Note: the PDK is modified. The flow below ran on IHP SG13G2 with a modified .lib file, in which the cells' delays, pin capacitances and power were randomly rescaled. The results are therefore not those of the original IHP SG13G2. The other PDK files (.lef, .gds, wire RC) are unchanged.

===== config.mk =====
export PLATFORM = ihp-sg13g2
export DESIGN_NAME = freq_meter_display
export DESIGN_NICKNAME = d
export VERILOG_FILES = /design/src/rtl/freq_meter_display.sv
export SDC_FILE = /design/constraint.sdc
export NUM_CORES = 1
export LEC_CHECK = 0
export ABC_AREA = 1
export BUFFER_PORTS_ARGS = -buffer_cell sg13g2_buf_2
export CORE_MARGIN = 20
export CORE_UTILIZATION = 50
export DETAILED_ROUTE_END_ITERATION = 10
export LIB_FILES = /design/modified/sg13g2_stdcell_typ_1p20V_25C.lib
export PLACE_DENSITY = 0.69
export SLEW_MARGIN = 15
export SYNTH_ARGS = -nofsm -noshare
export SYNTH_HDL_FRONTEND = slang
export SYNTH_SLANG_ARGS = --single-unit

===== constraint.sdc =====
create_clock -name clk -period 4.14 [get_ports clk]
set_clock_uncertainty 0.1 [all_clocks]
set_input_delay 0.828 -clock clk [delete_from_list [all_inputs] [get_ports clk]]
set_output_delay 0.828 -clock clk [all_outputs]
set_load 0.02 [all_outputs]

===== src/rtl/freq_meter_display.sv =====
// Gated edge counter with double-dabble BCD conversion driving a multiplexed
// N-digit seven-segment display with leading-zero blanking and overflow dashes.
module freq_meter_display #(
  parameter int GATE_CYCLES    = 100000000,
  parameter int CNT_W          = 32,
  parameter int NUM_DIGITS     = 4,
  parameter int SCAN_DIV       = 100000,
  parameter bit SEG_ACTIVE_LOW = 1'b1
) (
  input  logic                  clk,
  input  logic                  rst_n,
  input  logic                  signal,
  output logic [6:0]            Seg,
  output logic [NUM_DIGITS-1:0] Dig,
  output logic                  overflow,
  output logic                  valid
);

  localparam int GATE_W  = $clog2(GATE_CYCLES);
  localparam int SCAN_W  = (SCAN_DIV > 1) ? $clog2(SCAN_DIV) : 1;
  localparam int IDX_W   = (NUM_DIGITS > 1) ? $clog2(NUM_DIGITS) : 1;
  localparam int SHIFT_W = $clog2(CNT_W + 1);
  localparam int BCD_W   = 4 * (NUM_DIGITS + 1);
  localparam logic [63:0] MAX_DISP = 64'(10 ** NUM_DIGITS) - 64'd1;
  localparam logic [6:0]  SEG_OFF  = SEG_ACTIVE_LOW ? 7'h7F : 7'h00;

  typedef enum logic [1:0] {IDLE, SHIFT, DONE} conv_state_t;

  function automatic logic [6:0] seg_pattern(input logic [3:0] d);
    case (d)
      4'd0:    seg_pattern = 7'h3F;
      4'd1:    seg_pattern = 7'h06;
      4'd2:    seg_pattern = 7'h5B;
      4'd3:    seg_pattern = 7'h4F;
      4'd4:    seg_pattern = 7'h66;
      4'd5:    seg_pattern = 7'h6D;
      4'd6:    seg_pattern = 7'h7D;
      4'd7:    seg_pattern = 7'h07;
      4'd8:    seg_pattern = 7'h7F;
      4'd9:    seg_pattern = 7'h6F;
      default: seg_pattern = 7'h00;
    endcase
  endfunction

  // Input synchroniser and rising-edge detect
  logic sync_1, sync_2, sync_prev, edge_pulse;

  // NOTE: sequential state uses non-blocking (<=) so every flop samples pre-edge values.
  always_ff @(posedge clk or negedge rst_n) begin
    if (!rst_n) begin
      sync_1    <= 1'b0;
      sync_2    <= 1'b0;
      sync_prev <= 1'b0;
    end else begin
      sync_1    <= signal;
      sync_2    <= sync_1;
      sync_prev <= sync_2;
    end
  end

  assign edge_pulse = sync_2 & ~sync_prev;

  // Gate window and saturating edge counter
  logic [GATE_W-1:0] gate_cnt;
  logic [CNT_W-1:0]  edge_cnt, cnt_next, result;
  logic              gate_end;

  assign gate_end = (gate_cnt == GATE_W'(GATE_CYCLES - 1));
  assign cnt_next = (edge_pulse && (edge_cnt != '1)) ? edge_cnt + CNT_W'(1) : edge_cnt;

  always_ff @(posedge clk or negedge rst_n) begin
    if (!rst_n) begin
      gate_cnt <= '0;
      edge_cnt <= '0;
      result   <= '0;
    end else if (gate_end) begin
      gate_cnt <= '0;
      edge_cnt <= '0;
      result   <= cnt_next;
    end else begin
      gate_cnt <= gate_cnt + GATE_W'(1);
      edge_cnt <= cnt_next;
    end
  end

  // Conversion FSM
  conv_state_t        state, state_next;
  logic [SHIFT_W-1:0] shift_cnt;
  logic [CNT_W-1:0]   bin_sr;
  logic [BCD_W-1:0]   bcd, bcd_adj;
  logic [3:0]         disp [NUM_DIGITS];

  always_ff @(posedge clk or negedge rst_n) begin
    if (!rst_n) state <= IDLE;
    else        state <= state_next;
  end

  // NOTE: combinational blocks assign every output a default first so no latch is inferred.
  always_comb begin
    state_next = state;
    unique case (state)
      IDLE:    if (gate_end) state_next = SHIFT;
      SHIFT:   if (shift_cnt == SHIFT_W'(CNT_W - 1)) state_next = DONE;
      DONE:    state_next = IDLE;
      default: state_next = IDLE;
    endcase
  end

  always_comb begin
    bcd_adj = bcd;
    for (int i = 0; i < NUM_DIGITS + 1; i++) begin
      if (bcd[4*i +: 4] >= 4'd5) bcd_adj[4*i +: 4] = bcd[4*i +: 4] + 4'd3;
    end
  end

  // NOTE: the display digit array is a handful of flops, so it is reset like any other state.
  always_ff @(posedge clk or negedge rst_n) begin
    if (!rst_n) begin
      shift_cnt <= '0;
      bin_sr    <= '0;
      bcd       <= '0;
      overflow  <= 1'b0;
      valid     <= 1'b0;
      for (int i = 0; i < NUM_DIGITS; i++) disp[i] <= 4'd0;
    end else begin
      unique case (state)
        IDLE: begin
          if (gate_end) begin
            bin_sr    <= cnt_next;
            bcd       <= '0;
            shift_cnt <= '0;
          end
        end
        SHIFT: begin
          {bcd, bin_sr} <= {bcd_adj[BCD_W-2:0], bin_sr, 1'b0};
          shift_cnt     <= shift_cnt + SHIFT_W'(1);
        end
        DONE: begin
          overflow <= (64'(result) > MAX_DISP);
          valid    <= 1'b1;
          for (int i = 0; i < NUM_DIGITS; i++) disp[i] <= bcd[4*i +: 4];
        end
        default: ;
      endcase
    end
  end

  // Digit scan; Dig and Seg are both registered from the same idx
  logic [SCAN_W-1:0] scan_cnt;
  logic [IDX_W-1:0]  idx;
  logic              upper_zero;
  logic [6:0]        seg_lit;

  always_comb begin
    upper_zero = 1'b1;
    for (int i = 0; i < NUM_DIGITS; i++) begin
      if ((IDX_W'(i) >= idx) && (disp[i] != 4'd0)) upper_zero = 1'b0;
    end
    seg_lit = 7'h00;
    if (valid) begin
      if (overflow)                       seg_lit = 7'h40;
      else if ((idx == '0) || !upper_zero) seg_lit = seg_pattern(disp[idx]);
    end
  end

  always_ff @(posedge clk or negedge rst_n) begin
    if (!rst_n) begin
      scan_cnt <= '0;
      idx      <= '0;
      Dig      <= '1;
      Seg      <= SEG_OFF;
    end else begin
      if (scan_cnt == SCAN_W'(SCAN_DIV - 1)) begin
        scan_cnt <= '0;
        idx      <= (idx == IDX_W'(NUM_DIGITS - 1)) ? '0 : idx + IDX_W'(1);
      end else begin
        scan_cnt <= scan_cnt + SCAN_W'(1);
      end
      Dig <= ~(NUM_DIGITS'(1) << idx);
      Seg <= seg_lit ^ {7{SEG_ACTIVE_LOW}};
    end
  end

endmodule


===== ihp-sg13g2_excerpts/config.mk =====
# Excerpt of ihp-sg13g2/config.mk
# The design's config.mk overrides what is set with ?=.
export DONT_USE_CELLS += \
sg13g2_lgcp_1 \
sg13g2_sighold \
sg13g2_slgcp_1 \
sg13g2_dfrbp_2
export CORE_MARGIN ?= 17.5
export PLACE_DENSITY ?= 0.65
export MIN_ROUTING_LAYER    ?= Metal2
export MAX_ROUTING_LAYER    ?= Metal5

===== ihp-sg13g2_excerpts/tech.lef =====
# Excerpt of ihp-sg13g2/lef/sg13g2_tech.lef
LAYER Metal2
  TYPE ROUTING ;
  DIRECTION VERTICAL ;
  PITCH 0.48 ;
  WIDTH 0.20 ;
END Metal2
LAYER Metal3
  TYPE ROUTING ;
  DIRECTION HORIZONTAL ;
  PITCH 0.42 ;
  WIDTH 0.20 ;
END Metal3
LAYER Metal4
  TYPE ROUTING ;
  DIRECTION VERTICAL ;
  PITCH 0.48 ;
  WIDTH 0.20 ;
END Metal4
LAYER Metal5
  TYPE ROUTING ;
  DIRECTION HORIZONTAL ;
  PITCH 0.42 ;
  WIDTH 0.20 ;
END Metal5
# Excerpt of ihp-sg13g2/lef/sg13g2_stdcell.lef
SITE CoreSite
  CLASS CORE ;
  SIZE 0.48 BY 3.78 ;
END CoreSite

===== ihp-sg13g2_excerpts/setRC.tcl =====
# Excerpt of ihp-sg13g2/setRC.tcl
# kohm/um and pF/um, for estimates until the routed wires are extracted.
set_layer_rc -layer Metal2 -resistance 2.53519E-03 -capacitance 1.69121E-04
set_layer_rc -layer Metal3 -resistance 1.54329E-03 -capacitance 1.82832E-04
set_layer_rc -layer Metal4 -resistance 6.31424E-04 -capacitance 1.66454E-04
set_layer_rc -layer Metal5 -resistance 6.84051E-04 -capacitance 8.57431E-05
set_wire_rc -signal -resistance 2.07259E-03 -capacitance 1.73072E-04
set_wire_rc -clock -resistance 2.48603E-03 -capacitance 1.44812E-04

===== ihp-sg13g2_excerpts/modified/cells.lib =====
/* modified .lib: these are not the original PDK's values */
/* An excerpt, not the whole library; the values are the modified ones that the flow read. Cells:
   for some kinds of gate, the type with the most total area after synthesis (run 1). Some cells of
   the worst setup path after synthesis (run 1) are included. Some of that path's arcs have their
   delay table, with only the index points near the path's slews and loads. Where several tables fit
   an arc's edges, the slowest sets its delay; tables that set no delay on this path are left out.
   Further tables are examples, with their first few index points only. Other cells, attributes and
   tables are omitted. */
/* /design/modified/sg13g2_stdcell_typ_1p20V_25C.lib (modified) */
library (sg13g2_stdcell_typ_1p20V_25C) {
  delay_model : table_lookup;
  capacitive_load_unit (1,pf);
  leakage_power_unit : "1pW";
  time_unit : "1ns";
  voltage_unit : "1V";
  input_threshold_pct_fall : 50;
  input_threshold_pct_rise : 50;
  nom_voltage : 1.2;
  output_threshold_pct_fall : 50;
  output_threshold_pct_rise : 50;
  slew_lower_threshold_pct_fall : 20;
  slew_lower_threshold_pct_rise : 20;
  slew_upper_threshold_pct_fall : 80;
  slew_upper_threshold_pct_rise : 80;
  power_lut_template (POWER_7x7ds1) {
    variable_1 : input_transition_time;
    variable_2 : total_output_net_capacitance;
  }
  lu_table_template (TIMING_DELAY_7x7ds1) {
    variable_1 : input_net_transition;
    variable_2 : total_output_net_capacitance;
  }
  power_lut_template (passive_POWER_7x1ds1) {
    variable_1 : input_transition_time;
  }
  cell (sg13g2_a21oi_1) {
    area : 9.072;
    cell_leakage_power : 124.78;
    pin (Y) {
      direction : "output";
      function : "!((A1*A2)+B1)";
      max_capacitance : 0.3;
      timing () {
        related_pin : "A1";
        timing_sense : negative_unate;
        timing_type : combinational;
        cell_rise (TIMING_DELAY_7x7ds1) {
          index_1 ("0.0186, 0.0966");
          index_2 ("0.001, 0.0234");
          values ( \
            "0.055354, 0.21087", \
            "0.0857244, 0.249171" \
          );
        }
      }
    }
    pin (A1) {
      direction : "input";
      capacitance : 0.00313448;
    }
    pin (A2) {
      direction : "input";
      capacitance : 0.00317147;
    }
    pin (B1) {
      direction : "input";
      capacitance : 0.00299342;
    }
  }
  cell (sg13g2_and3_1) {
    area : 12.7008;
    cell_leakage_power : 211.193;
    pin (X) {
      direction : "output";
      function : "(A*B*C)";
      max_capacitance : 0.3;
      timing () {
        related_pin : "A";
        timing_sense : positive_unate;
        timing_type : combinational;
        cell_rise (TIMING_DELAY_7x7ds1) {
          index_1 ("0.0186, 0.0966");
          index_2 ("0.001, 0.0234, 0.039");
          values ( \
            "0.106082, 0.195299, 0.247176", \
            "0.143606, 0.233425, 0.285641" \
          );
        }
      }
    }
    pin (A) {
      direction : "input";
      capacitance : 0.00327108;
    }
    pin (B) {
      direction : "input";
      capacitance : 0.00324359;
    }
    pin (C) {
      direction : "input";
      capacitance : 0.003254;
    }
  }
  cell (sg13g2_buf_1) {
    area : 7.2576;
    cell_leakage_power : 168.785;
    pin (X) {
      direction : "output";
      function : "A";
      max_capacitance : 0.3;
    }
    pin (A) {
      direction : "input";
      capacitance : 0.00269343;
    }
  }
  cell (sg13g2_buf_2) {
    area : 9.072;
    pin (X) {
      direction : "output";
      function : "A";
      max_capacitance : 0.6;
      timing () {
        related_pin : "A";
        timing_sense : positive_unate;
        timing_type : combinational;
        cell_rise (TIMING_DELAY_7x7ds1) {
          index_1 ("0.0186, 0.0966");
          index_2 ("0.001, 0.0468");
          values ( \
            "0.0667213, 0.15018", \
            "0.111275, 0.19602" \
          );
        }
      }
    }
    pin (A) {
      direction : "input";
      capacitance : 0.00311692;
    }
  }
  cell (sg13g2_dfrbpq_1) {
    area : 48.9888;
    cell_leakage_power : 689.197;
    pin (Q) {
      direction : "output";
      function : "IQ";
      max_capacitance : 0.3;
      timing () {
        related_pin : "CLK";
        timing_sense : non_unate;
        timing_type : rising_edge;
        cell_rise (TIMING_DELAY_7x7ds1) {
          index_1 ("0.0186, 0.0966");
          index_2 ("0.001, 0.0234");
          values ( \
            "0.14537, 0.206047", \
            "0.180311, 0.241523" \
          );
        }
      }
    }
    pin (CLK) {
      direction : "input";
      capacitance : 0.00368367;
      internal_power () {
        rise_power (passive_POWER_7x1ds1) {
          index_1 ("0.0186, 0.0966");
          values ( \
            "0.0222041, 0.0214276" \
          );
        }
      }
    }
    pin (D) {
      direction : "input";
      capacitance : 0.00188809;
    }
    pin (RESET_B) {
      direction : "input";
      capacitance : 0.00676526;
    }
    ff (IQ,IQN) {
      clear : "RESET_B'";
      clocked_on : "CLK";
      next_state : "D";
    }
  }
  cell (sg13g2_inv_1) {
    area : 5.4432;
    cell_leakage_power : 102.695;
    pin (Y) {
      direction : "output";
      function : "!(A)";
      max_capacitance : 0.3;
      internal_power () {
        related_pin : "A";
        rise_power (POWER_7x7ds1) {
          index_1 ("0.0186, 0.0966, 0.174");
          index_2 ("0.001, 0.0234, 0.039");
          values ( \
            "0.00244458, 0.00314357, 0.00313396", \
            "0.00244385, 0.00275447, 0.00287789", \
            "0.00273925, 0.00266479, 0.00273935" \
          );
        }
      }
    }
    pin (A) {
      direction : "input";
      capacitance : 0.00266673;
    }
  }
  cell (sg13g2_inv_2) {
    area : 7.2576;
    pin (Y) {
      direction : "output";
      function : "!(A)";
      max_capacitance : 0.6;
      timing () {
        related_pin : "A";
        timing_sense : negative_unate;
        timing_type : combinational;
        cell_fall (TIMING_DELAY_7x7ds1) {
          index_1 ("0.0186, 0.0966");
          index_2 ("0.001, 0.0468");
          values ( \
            "0.0133232, 0.0551835", \
            "0.0263479, 0.0902817" \
          );
        }
      }
    }
    pin (A) {
      direction : "input";
      capacitance : 0.00527764;
    }
  }
  cell (sg13g2_mux2_1) {
    area : 18.144;
    cell_leakage_power : 300.534;
    pin (X) {
      direction : "output";
      function : "(!S*A0)+(S*A1)";
      max_capacitance : 0.3;
      timing () {
        related_pin : "A0";
        timing_sense : positive_unate;
        timing_type : combinational;
        cell_rise (TIMING_DELAY_7x7ds1) {
          index_1 ("0.0186, 0.0966");
          index_2 ("0.001, 0.0234, 0.039");
          values ( \
            "0.0863164, 0.163473, 0.211971", \
            "0.125117, 0.202637, 0.251241" \
          );
        }
      }
    }
    pin (A0) {
      direction : "input";
      capacitance : 0.00255811;
    }
    pin (A1) {
      direction : "input";
      capacitance : 0.00265384;
    }
    pin (S) {
      direction : "input";
      capacitance : 0.00464629;
    }
  }
  cell (sg13g2_nand2_1) {
    area : 7.2576;
    cell_leakage_power : 179.553;
    pin (Y) {
      direction : "output";
      function : "!(A*B)";
      max_capacitance : 0.3;
      internal_power () {
        related_pin : "B";
        rise_power (POWER_7x7ds1) {
          index_1 ("0.0186, 0.0966, 0.174");
          index_2 ("0.001, 0.0234, 0.039");
          values ( \
            "0.00205242, 0.00220766, 0.00218169", \
            "0.00189191, 0.00206443, 0.00206989", \
            "0.00201432, 0.00199954, 0.00203859" \
          );
        }
      }
    }
    pin (A) {
      direction : "input";
      capacitance : 0.00294365;
    }
    pin (B) {
      direction : "input";
      capacitance : 0.00303768;
    }
  }
  cell (sg13g2_nand2_2) {
    area : 10.8864;
    pin (Y) {
      direction : "output";
      function : "!(A*B)";
      max_capacitance : 0.6;
      timing () {
        related_pin : "B";
        timing_sense : negative_unate;
        timing_type : combinational;
        cell_fall (TIMING_DELAY_7x7ds1) {
          index_1 ("0.0186, 0.0966");
          index_2 ("0.001, 0.0468");
          values ( \
            "0.0268318, 0.106548", \
            "0.0458844, 0.136122" \
          );
        }
      }
    }
    pin (A) {
      direction : "input";
      capacitance : 0.00570345;
    }
    pin (B) {
      direction : "input";
      capacitance : 0.00582739;
    }
  }
  cell (sg13g2_nor2_1) {
    area : 7.2576;
    cell_leakage_power : 91.2159;
    pin (Y) {
      direction : "output";
      function : "!(A+B)";
      max_capacitance : 0.3;
    }
    pin (A) {
      direction : "input";
      capacitance : 0.00291905;
    }
    pin (B) {
      direction : "input";
      capacitance : 0.0028023;
    }
  }
  cell (sg13g2_nor2b_2) {
    area : 12.7008;
    pin (Y) {
      direction : "output";
      function : "!(A+!B_N)";
      max_capacitance : 0.6;
      timing () {
        related_pin : "A";
        timing_sense : negative_unate;
        timing_type : combinational;
        cell_rise (TIMING_DELAY_7x7ds1) {
          index_1 ("0.0186, 0.0966, 0.174");
          index_2 ("0.001, 0.0468");
          values ( \
            "0.0285714, 0.155234", \
            "0.0477139, 0.188086", \
            "0.057384, 0.219314" \
          );
        }
      }
    }
    pin (A) {
      direction : "input";
      capacitance : 0.00544478;
    }
    pin (B_N) {
      direction : "input";
      capacitance : 0.00257325;
    }
  }
  cell (sg13g2_o21ai_1) {
    area : 9.072;
    cell_leakage_power : 236.817;
    pin (Y) {
      direction : "output";
      function : "!((A1+A2)*B1)";
      max_capacitance : 0.3;
      timing () {
        related_pin : "B1";
        timing_sense : negative_unate;
        timing_type : combinational;
        when : "(!A1 * A2)";
        cell_rise (TIMING_DELAY_7x7ds1) {
          index_1 ("0.0186, 0.0966");
          index_2 ("0.001, 0.0234");
          values ( \
            "0.0335505, 0.132945", \
            "0.0639898, 0.188488" \
          );
        }
      }
    }
    pin (A1) {
      direction : "input";
      capacitance : 0.00377614;
    }
    pin (A2) {
      direction : "input";
      capacitance : 0.00374147;
    }
    pin (B1) {
      direction : "input";
      capacitance : 0.00359479;
    }
  }
  cell (sg13g2_xnor2_1) {
    area : 14.5152;
    cell_leakage_power : 299.941;
    pin (Y) {
      direction : "output";
      function : "!(A^B)";
      max_capacitance : 0.3;
      timing () {
        related_pin : "A";
        timing_sense : non_unate;
        timing_type : combinational;
        cell_rise (TIMING_DELAY_7x7ds1) {
          index_1 ("0.0186, 0.0966, 0.174");
          index_2 ("0.001, 0.0234, 0.039");
          values ( \
            "0.0407971, 0.139811, 0.20726", \
            "0.0614534, 0.163937, 0.231659", \
            "0.0742854, 0.184775, 0.253082" \
          );
        }
      }
    }
    pin (A) {
      direction : "input";
      capacitance : 0.00680237;
    }
    pin (B) {
      direction : "input";
      capacitance : 0.00615686;
    }
  }
}

Results with the modified .lib:
# --- Use of the excerpt's cells after synthesis (run 1) ---
synth_cells_by_type:
  columns: ["lib_cell", "n", "total_area_um2"]
  rows:
  - ["dfrbpq_1", 194, 9503.8]
  - ["nand2_1", 210, 1524.1]
  - ["inv_1", 139, 756.6]
  - ["o21ai_1", 78, 707.6]
  - ["nor2_1", 72, 522.5]
  - ["xnor2_1", 32, 464.5]
  - ["a21oi_1", 19, 172.4]
  - ["buf_1", 19, 137.9]
  - ["mux2_1", 7, 127.0]
  - ["nor2b_2", 8, 101.6]
  - ["buf_2", 8, 72.6]
  - ["nand2_2", 6, 65.3]
  - ["and3_1", 4, 50.8]
  - ["inv_2", 3, 21.8]
  - ["types not in the excerpt (16)", 211, 2229.9]
  - ["all cells", 1010, 16458.4]

# --- Cell delays on the worst setup path before layout (run 1) ---
# OpenSTA, ideal clock, no wires.
synth_path_start:
  path_type: "register to register"
  launch_clock_arrival_ns: 0.0000
synth_path_arcs:
  columns: ["lib_cell", "arc", "edges", "input_slew_ns", "fanout", "output_load_pF", "cell_delay_ns", "t_out_ns"]
  rows:
  - ["dfrbpq_1", "CLK -> Q", "rise -> rise", 0.0000, 3, 0.0151, 0.1752, 0.1752]
  - ["nand2_2", "B -> Y", "rise -> fall", 0.0663, 2, 0.0114, 0.0581, 0.2332]
  - ["nor2b_2", "A -> Y", "fall -> rise", 0.0419, 3, 0.0119, 0.0653, 0.2985]
  - ["nand4_1", "A -> Y", "rise -> fall", 0.0650, 2, 0.0114, 0.1264, 0.4250]
  - ["nor2b_2", "A -> Y", "fall -> rise", 0.1306, 3, 0.0123, 0.0888, 0.5138]
  - ["nand2_1", "A -> Y", "rise -> fall", 0.0793, 3, 0.0085, 0.0673, 0.5810]
  - ["inv_1", "A -> Y", "fall -> rise", 0.0552, 3, 0.0094, 0.0445, 0.6255]
  - ["nand2_1", "B -> Y", "rise -> fall", 0.0402, 1, 0.0042, 0.0446, 0.6701]
  - ["buf_4", "A -> X", "fall -> fall", 0.0481, 9, 0.0272, 0.1129, 0.7830]
  - ["a21oi_1", "A1 -> Y", "fall -> rise", 0.0432, 1, 0.0032, 0.0802, 0.8632]
  - ["buf_2", "A -> X", "rise -> rise", 0.0687, 7, 0.0275, 0.1441, 1.0073]
  - ["inv_2", "A -> Y", "rise -> fall", 0.0804, 6, 0.0197, 0.0479, 1.0552]
  - ["buf_4", "A -> X", "fall -> fall", 0.0354, 10, 0.0288, 0.1069, 1.1620]
  - ["a21o_1", "B1 -> X", "fall -> fall", 0.0441, 1, 0.0035, 0.1274, 1.2894]
  - ["o21ai_1", "B1 -> Y", "fall -> rise", 0.0345, 1, 0.0019, 0.0438, 1.3332]
synth_path_end:
  arrival_ns: 1.3332
  required_time_ns: 3.9134
  setup_slack_ns: 2.5802

Results with the modified .lib:
==> out/results.ini, run 1 <==
[outcome]
status=finished with violations
violations=fanout limit

[logic_synthesis]
yosysUniqueCellTypes=30
synthXorXnorAreaFrac_pct=4.23
synth_compound_area_share_pct=6.61
yosys.area_share.simple_pct=24.0
ys_seq_area_share_pct=57.7
synth-seq-cells=194
netlist_instances=1010
syn-num-nets=1013
synth_comb_area_leader=simple AND/OR/NAND/NOR gates
synthMuxAreaShare_pct=0.772
synth_area_per_cell_um2=16.3
yosysWarnings=1
syn_area_um2=16500

[power]
power_uw=7320
power_density_nw_per_um2=399
peakVddDrop_v=0.00631
p_leak_uw=1.36

[placed_design]
gp_congestion=0.457
postPlaceCellArea_um2=16800
dpl.hpwl_mm=18.3
port_buffers=15

[drt]
firstDrtPassIters=4
drtAntennaViolNets=0
wl_per_cell_um=22.1
drc=0
wirelength_mm=24.6
first_iter_violations=251
num_vias=6631
vias_per_cell=5.96

[critical_path]
ff2ff_path_depth=11
path_buf_inv=5
cpMaxStageDelayCell=a21oi_1
worstPathArrival_ns=2.80
cp-end-kind=flop
crit_cells=11
path_cells=inv_1 -> nor4_1 -> inv_1 -> nor4_1 -> nand2_1 -> buf_1 -> a21oi_1 -> buf_1 -> buf_1 -> nand2_1 -> a221oi_1
cp.required_ns=4.40
reg2reg_slack_ns=1.60
start_kind=flop
cp_max_fo=8
worstSetupPathType=flop to flop
crit_path_max_incr_delay_ns=0.38
critPathTopFamily=buffers and inverters
crit_top_cell=buf_1

[global_route]
grtUsageTotal_pct=6.88
overflow=0
antenna_found_initial=0
grt_max_degree=17
grt_pass1_vias=6793
grt_pass1_wl_mm=40.6

[timing]
timing.final.crit_share_pct=61.3
finalHoldViolCount=0
holdWs_ns=0.0879
drv_fanout=1
rsz0062_at_grt=no
finalSetupViolations=0
finalSetupTns_ns=0
max_freq_mhz=394
worst_slew_pin_slew_ns=0.426
finalMaxSlewViolations=0
slew_headroom_pct=83.0
finalCriticalPeriod_ns=2.54

[floorplan]
io_pins=16
die_area_um2=49000
nWellTaps=0
dieWidth_um=221
core_um2=32100
die_h_um=221
start_util_pct=51.2
num_rows=47

[clock_tree]
cts_sinks=194
clk_latency_ns=0.51
root_buffer=buf_8
holdBufCountCts=0
cts_tree=done
path_clk_slew_ns=0.04
cts_setup_buffers=0
cts_resized=0
clk_path_buf_depth=3
cts_inserted_buffers=49
cts_max_level=5

[run]
cap_viol_max_count=0

[cells_and_area]
final_area_um2=18300
area_growth_pct=11.4
drive_gt1_share_pct=8.72
n_antenna_cell=0
final_nets=1116

[hold_path]
min_path_cells=0
hp-class=flop to flop

[routing by layer]
metal | vias to the layer above | wire length (um) | GRT usage (%)
Metal5 | - | 0 | 0
Metal4 | 0 | 349 | 0
Metal3 | 90 | 10900 | 11.1
Metal2 | 2959 | 13300 | 17.0
Metal1 | 3582 | - | -
[where the power goes]
group,switching (uW),total (uW),internal (uW)
clock network,661,2060,1400
logic,67.2,104,36.6
registers,13.4,5160,5150
[cell usage in the layout, fill, tap and decap left out, types with 4 or more instances in the layout]
cell / n
nand3_1: 66
xnor2_1: 32
a21o_1: 13
nor2b_1: 6
nor3_1: 14
and3_1: 4
nand3b_1: 5
nand2_2: 6
nand4_1: 18
nor2_2: 9
mux2_1: 7
buf_8: 33
nand2_1: 210
nor4_1: 16
o21ai_1: 78
a21oi_1: 19
nand2b_1: 34
nor2b_2: 8
inv_1: 139
dfrbpq_1: 194
xor2_1: 16
nor2_1: 72
buf_1: 69
buf_16: 16
buf_2: 16
[worst paths after layout]
| check | start | end |
|---|---|---|
| hold reg to reg | sync_1 | sync_2 |
| min in group asynchronous | rst_n | bin_sr[28] |
| max in group asynchronous | rst_n | gate_cnt[20] |
| setup / recovery | gate_cnt[20] | shift_cnt[3] |
| hold / removal | sync_1 | sync_2 |
| setup reg to reg | gate_cnt[20] | shift_cnt[3] |
[synthesized netlist by cell type]
library cell / number / share of area, %
a21o_1: 13 / 1.0
a21oi_1: 19 / 1.0
a221oi_1: 3 / 0.26
and2_1: 1 / 0.055
and3_1: 4 / 0.31
buf_1: 19 / 0.84
buf_2: 8 / 0.44
buf_4: 5 / 0.44
buf_8: 1 / 0.14
dfrbpq_1: 194 / 58
inv_1: 139 / 4.6
inv_2: 3 / 0.13
mux2_1: 7 / 0.77
nand2_1: 210 / 9.3
nand2_2: 6 / 0.40
nand2b_1: 34 / 1.9
nand2b_2: 1 / 0.088
nand3_1: 66 / 3.6
nand3b_1: 5 / 0.39
nand4_1: 18 / 1.2
nor2_1: 72 / 3.2
nor2_2: 9 / 0.60
nor2b_1: 6 / 0.33
nor2b_2: 8 / 0.62
nor3_1: 14 / 0.77
nor3_2: 3 / 0.30
nor4_1: 16 / 1.1
o21ai_1: 78 / 4.3
xnor2_1: 32 / 2.8
xor2_1: 16 / 1.4
[logic make-up after synthesis]
kind of cell / after synthesis
flip-flops: 194
multiplexers: 7
buffers and inverters: 175
XOR/XNOR: 48
AND/OR/NAND/NOR: 473
AO/OA/AOI/OAI: 113
[layout make-up]
type                    instances  area (um2)
flip-flops and latches        194        9500
fillers                      1700       13800
inverters                     142         778
clock buffers                  51        1530
multi-input cells             641        5870
repair buffers                 85         646
[state kept, by name (all words and copies together) (netlist names)]
name,flops
Dig,4
result,28
sync_2,1
sync_prev,1
scan_cnt,17
bin_sr,32
overflow,1
shift_cnt,6
bcd,16
sync_1,1
Seg,7
gate_cnt,27
valid,1
edge_cnt,32
idx,2
state,2
disp,16
[per-stage QoR]
| step | util [%] | cells | setup slack [ns] |
|---|---|---|---|
| global placement | 52.2 | 1062 | 1.66 |
| detailed placement | 52.2 | 1062 | 1.58 |
| CTS | 57.0 | 1113 | 1.55 |
| global route | 57.0 | 1113 | 1.30 |
| floorplan | - | 1010 | 2.58 |
| finish | 57.0 | 1113 | 1.60 |
[worst reg2reg max path: cells and delay by family, from the launching register on]
family,cells,stage delay [ns]
AO/OA/AOI/OAI,2,0.53
buffers and inverters,5,0.90
flip-flops,1,0.19
AND/OR/NAND/NOR,4,0.70
(Power assumes the default switching activity.)
==> inputs of run 2 (changes only) <==
clock period = 2.4 ns   (was 4.14 ns; I/O delays follow)
Results with the modified .lib:
==> out/results.ini, run 2 (synthesis gave the netlist of run 1 again) <==
[run]
cap_viol_max_count=0

[floorplan]
io_pins=16
nWellTaps=0
die_area_um2=49000
dieWidth_um=221
die_h_um=221
core_um2=32100
start_util_pct=51.2
num_rows=47

[global_route]
grt_pass1_vias=6869
overflow=0
grt_pass1_wl_mm=41.2
grt_max_degree=17
antenna_found_initial=0
grtUsageTotal_pct=7.01

[cells_and_area]
n_antenna_cell=0
final_nets=1124
top_regs=bin_sr x32, edge_cnt x32, result x28
final_area_um2=18400
most-common-layout-cells=nand2_1, dfrbpq_1, inv_1
final_cells=1121
fillers=1719
final_common_cell=nand2_1
area_growth_pct=11.9
drive_gt1_share_pct=9.10

[timing]
finalMaxSlewViolations=0
timing.final.crit_share_pct=83.5
drv_fanout=1
rsz0062_at_grt=no
max_freq_mhz=499
finalHoldViolCount=0
worst_slew_pin_slew_ns=0.404
finalSetupViolations=0
finalCriticalPeriod_ns=2.00
slew_headroom_pct=83.9
finalSetupTns_ns=0

[drt]
wirelength_mm=24.8
wl_metal4_um=332
route.metal3.wl_mm=11.3
metal2Wirelength_mm=13.1
firstDrtPassIters=4
first_iter_violations=270
drtAntennaViolNets=0
vias_per_cell=5.86
wl_per_cell_um=22.1
num_vias=6568
drc=0

[clock_tree]
cts_sinks=194
path_clk_slew_ns=0.04
cts_inserted_buffers=49
clk_path_buf_depth=3
root_buffer=buf_8
clk_latency_ns=0.49
cts_tree=done
cts_max_level=5

[placed_design]
port_buffers=15
postPlaceCellArea_um2=16900
dpl.hpwl_mm=18.3
gp_congestion=0.457
place_inst=1069

[critical_path]
crit_path_max_incr_delay_ns=0.27
critPathTopFamily=simple AND/OR/NAND/NOR gates
cp_max_fo=8
cp.required_ns=2.64
cp-end-kind=flop
cpMaxStageDelayCell=buf_1
worstSetupPathType=flop to flop
worstPathArrival_ns=2.25
path_buf_inv=4
path_cells=inv_1 -> nor4_1 -> inv_1 -> nor4_1 -> nand2_1 -> a21oi_1 -> buf_1 -> buf_1 -> nand2_1 -> a221oi_1
start_kind=flop

[outcome]
violations=fanout limit
status=finished with violations

[hold_path]
hp-class=flop to flop

[power]
p_leak_uw=1.35
power_density_nw_per_um2=686
peakVddDrop_v=0.0227

[run 2: changes by cell type in the layout (fill, tap and decap cells not counted)]
cell and change:
buf_2 +4, buf_1 +2, buf_8 +1, dlygate4sd3_1 +1
[run 2: metrics by stage]
stage	utilization, %	power, uW	setup slack, ns	hold slack [ns]
after global routing	57.3	12800	0.130	0.0992
after CTS	57.3	12700	0.372	0.0908
after detailed placement	52.5	9200	0.372	0.0748
final	57.3	12600	0.396	0.0859
after global placement	52.5	9190	0.494	0.0812
after floorplan	-	9090	0.840	0.0718
[run 2: timing repair]
item | in CTS | in global routing
setup buffers | 0 | 0
hold buffers | 1 | 0
resized for setup | 0 | 0
hold endpoints to repair | 1 | 0
[run 2: layout make-up]
cell class	instances	area, um2	area share, %
sequential	194	9500	51.6
multi-input combinational	641	5870	31.9
clock buffer	51	1530	8.32
inverter	142	778	4.23
timing repair buffer	93	737	4.00
[run 2: final timing paths]
| check | startpoint | end | slack [ns] | depth (start not counted) |
|---|---|---|---|---|
| worst max-delay path | gate_cnt[20] | shift_cnt[3] | 0.40 | 10 |
| worst min-delay path | sync_1 | sync_2 | 0.09 | 0 |
| worst max register to register | gate_cnt[20] | shift_cnt[3] | 0.40 | 10 |
| worst min register to register | sync_1 | sync_2 | 0.09 | 0 |
| max in group asynchronous | rst_n | result[24] | 1.24 | 3 |
| min in group asynchronous | rst_n | bin_sr[30] | 0.22 | 1 |
[run 2: per-layer routing]
layer	track usage (%)	share of wire, %
Metal3	11.7	46
Metal5	0	0
Metal4	0	1.3
Metal2	16.8	53
[run 2: report_power, final]
part | internal [uW] | switching, uW
Sequential | 8880 | 22.5
Clock | 2410 | 1140
Combinational | 68.3 | 129
==> inputs of run 3 (changes only) <==
PLACE_DENSITY = 0.72   (was 0.69)
clock period = 1.65 ns   (was 2.4 ns; I/O delays follow)
Results with the modified .lib:
==> out/results.ini, run 3 (synthesis gave the netlist of run 1 again) <==
[outcome]
status=finished with violations
violations=fanout limit

[timing]
finalHoldViolCount=0
finalCriticalPeriod_ns=1.62
worst_slew_pin_slew_ns=0.405
max_freq_mhz=616
finalMaxSlewViolations=0
rsz0062_at_grt=yes
finalSetupTns_ns=0
finalSetupViolations=0
slew_headroom_pct=83.8
timing.final.crit_share_pct=98.4
drv_fanout=1

[drt]
drtAntennaViolNets=0
first_iter_violations=256
vias_per_cell=5.72
wl_per_cell_um=21.7
wirelength_mm=26.2
num_vias=6910
drc=0
firstDrtPassIters=5

[cells_and_area]
final_nets=1212
final_common_cell=nand2_1
fin_util_pct=60.4
fillers=1653
most-common-layout-cells=nand2_1, dfrbpq_1, inv_1
area_growth_pct=18.0
final_cells=1209
n_antenna_cell=0
drive_gt1_share_pct=15.6
top_regs=bin_sr x32, edge_cnt x32, result x28

[power]
internal-power_uw=16600
p_leak_uw=1.29
p_sw_uw=1880
combinationalPowerShare_pct=1.7
p_sw_share_pct=10.2
power_density_nw_per_um2=949
peakVddDrop_v=0.0319
p_seq_share_pct=70.3
power.share.clock_pct=28.0

[critical_path]
worstSetupPathType=flop to flop
cp_max_fo=6
path_cells=nand2_2 -> nor2_2 -> nand3_1 -> nor2_2 -> nand2_2 -> nand4_1 -> nor3_2 -> nand4_1 -> nor3_2 -> buf_1 -> nand2_2 -> xor2_1 -> nand2b_1 -> nand2b_1
path_buf_inv=1
cpMaxStageDelayCell=nor3_2
critPathTopFamily=simple AND/OR/NAND/NOR gates
crit_path_max_incr_delay_ns=0.21
cp-end-kind=flop
worstPathArrival_ns=1.91
start_kind=flop
crit_top_cell=nand2_2
cp.required_ns=1.93

[clock_tree]
root_buffer=buf_8
cts_max_level=5
clk_latency_ns=0.49
cts_inserted_buffers=49
clk_path_buf_depth=3
path_clk_slew_ns=0.04
cts_sinks=194
cts_tree=done

[placed_design]
dpl.hpwl_mm=19.1
place_inst=1128
port_buffers=15
gp_congestion=0.457

[hold_path]
hp-class=flop to flop

[global_route]
grt_pass1_wl_mm=42.5
overflow=0
antenna_found_initial=0
grt_pass1_vias=7124
grt_max_degree=17
grtUsageTotal_pct=7.26

[run]
cap_viol_max_count=0

[floorplan]
die_h_um=221
nWellTaps=0
die_area_um2=49000
dieWidth_um=221
core_um2=32100
start_util_pct=51.2
io_pins=16
num_rows=47

[run 3: worst paths after layout]
path	startpoint	endpoint	slack [ns]	cells past startpoint
worst max-delay path	edge_cnt[3]	bin_sr[18]	0.03	14
worst min-delay path	sync_1	sync_2	0.08	0
worst max register to register	edge_cnt[3]	bin_sr[18]	0.03	14
worst min register to register	sync_1	sync_2	0.08	0
max in group asynchronous	rst_n	disp[7]	0.85	4
min in group asynchronous	rst_n	gate_cnt[5]	0.15	2
[run 3: cell type report]
cell class / count / area, um2 / share of cell area, %
inverters: 142 / 782 / 4.03
flip-flops and latches: 194 / 9540 / 49.1
clock buffers: 51 / 1530 / 7.89
multi-input cells: 641 / 6010 / 30.9
repair buffers: 181 / 1570 / 8.06
[run 3: through the flow]
stage / power, uW / worst slack (ns) / hold WS (ns) / area [um2]
finish: 18400 / 0.0268 / 0.0835 / 19400
global route: 18700 / -0.0972 / 0.0874 / 19400
CTS: 18500 / 0.00255 / 0.0830 / 19100
detailed placement: 13400 / -0.0860 / 0.0739 / 17500
global placement: 13400 / 0.0311 / 0.0740 / 17500
floorplan: 13200 / 0.0902 / 0.0718 / 16500
[run 3: what timing repair did]
item | in CTS | in global routing
pin swaps | 2 | 19
hold endpoints to repair | 1 | 0
endpoints found under the setup margin | 42 | 108
resized for setup | 8 | 48
setup buffers | 4 | 26
hold buffers | 1 | 0
[run 3: power groups by stage]
stage / Clock (uW) / Combinational (uW) / Sequential (uW)
after floorplan: 0 / 133 / 13100
after global placement: 0 / 298 / 13100
after detailed placement: 0 / 301 / 13100
after CTS: 5210 / 304 / 12900
after global routing: 5420 / 339 / 13000
final: 5170 / 307 / 13000
[run 3: layer usage]
| layer | vias up | track usage (%) | wire length, um |
|---|---|---|---|
| Metal1 | 3769 | - | - |
| Metal2 | 3049 | 18.3 | 14400 |
| Metal3 | 92 | 11.4 | 11200 |
| Metal4 | 0 | 0.0905 | 580 |
| Metal5 | - | 0 | 0 |
[run 3: worst register-to-register path, stage delays in order, from the launching register on]
cell      delay (ns)
dfrbpq_1        0.18
nand2_2         0.04
nor2_2          0.04
nand3_1         0.04
nor2_2          0.04
nand2_2         0.03
nand4_1         0.12
nor3_2          0.13
nand4_1         0.15
nor3_2          0.21
buf_1           0.15
nand2_2         0.05
xor2_1          0.11
nand2b_1        0.08
nand2b_1        0.04
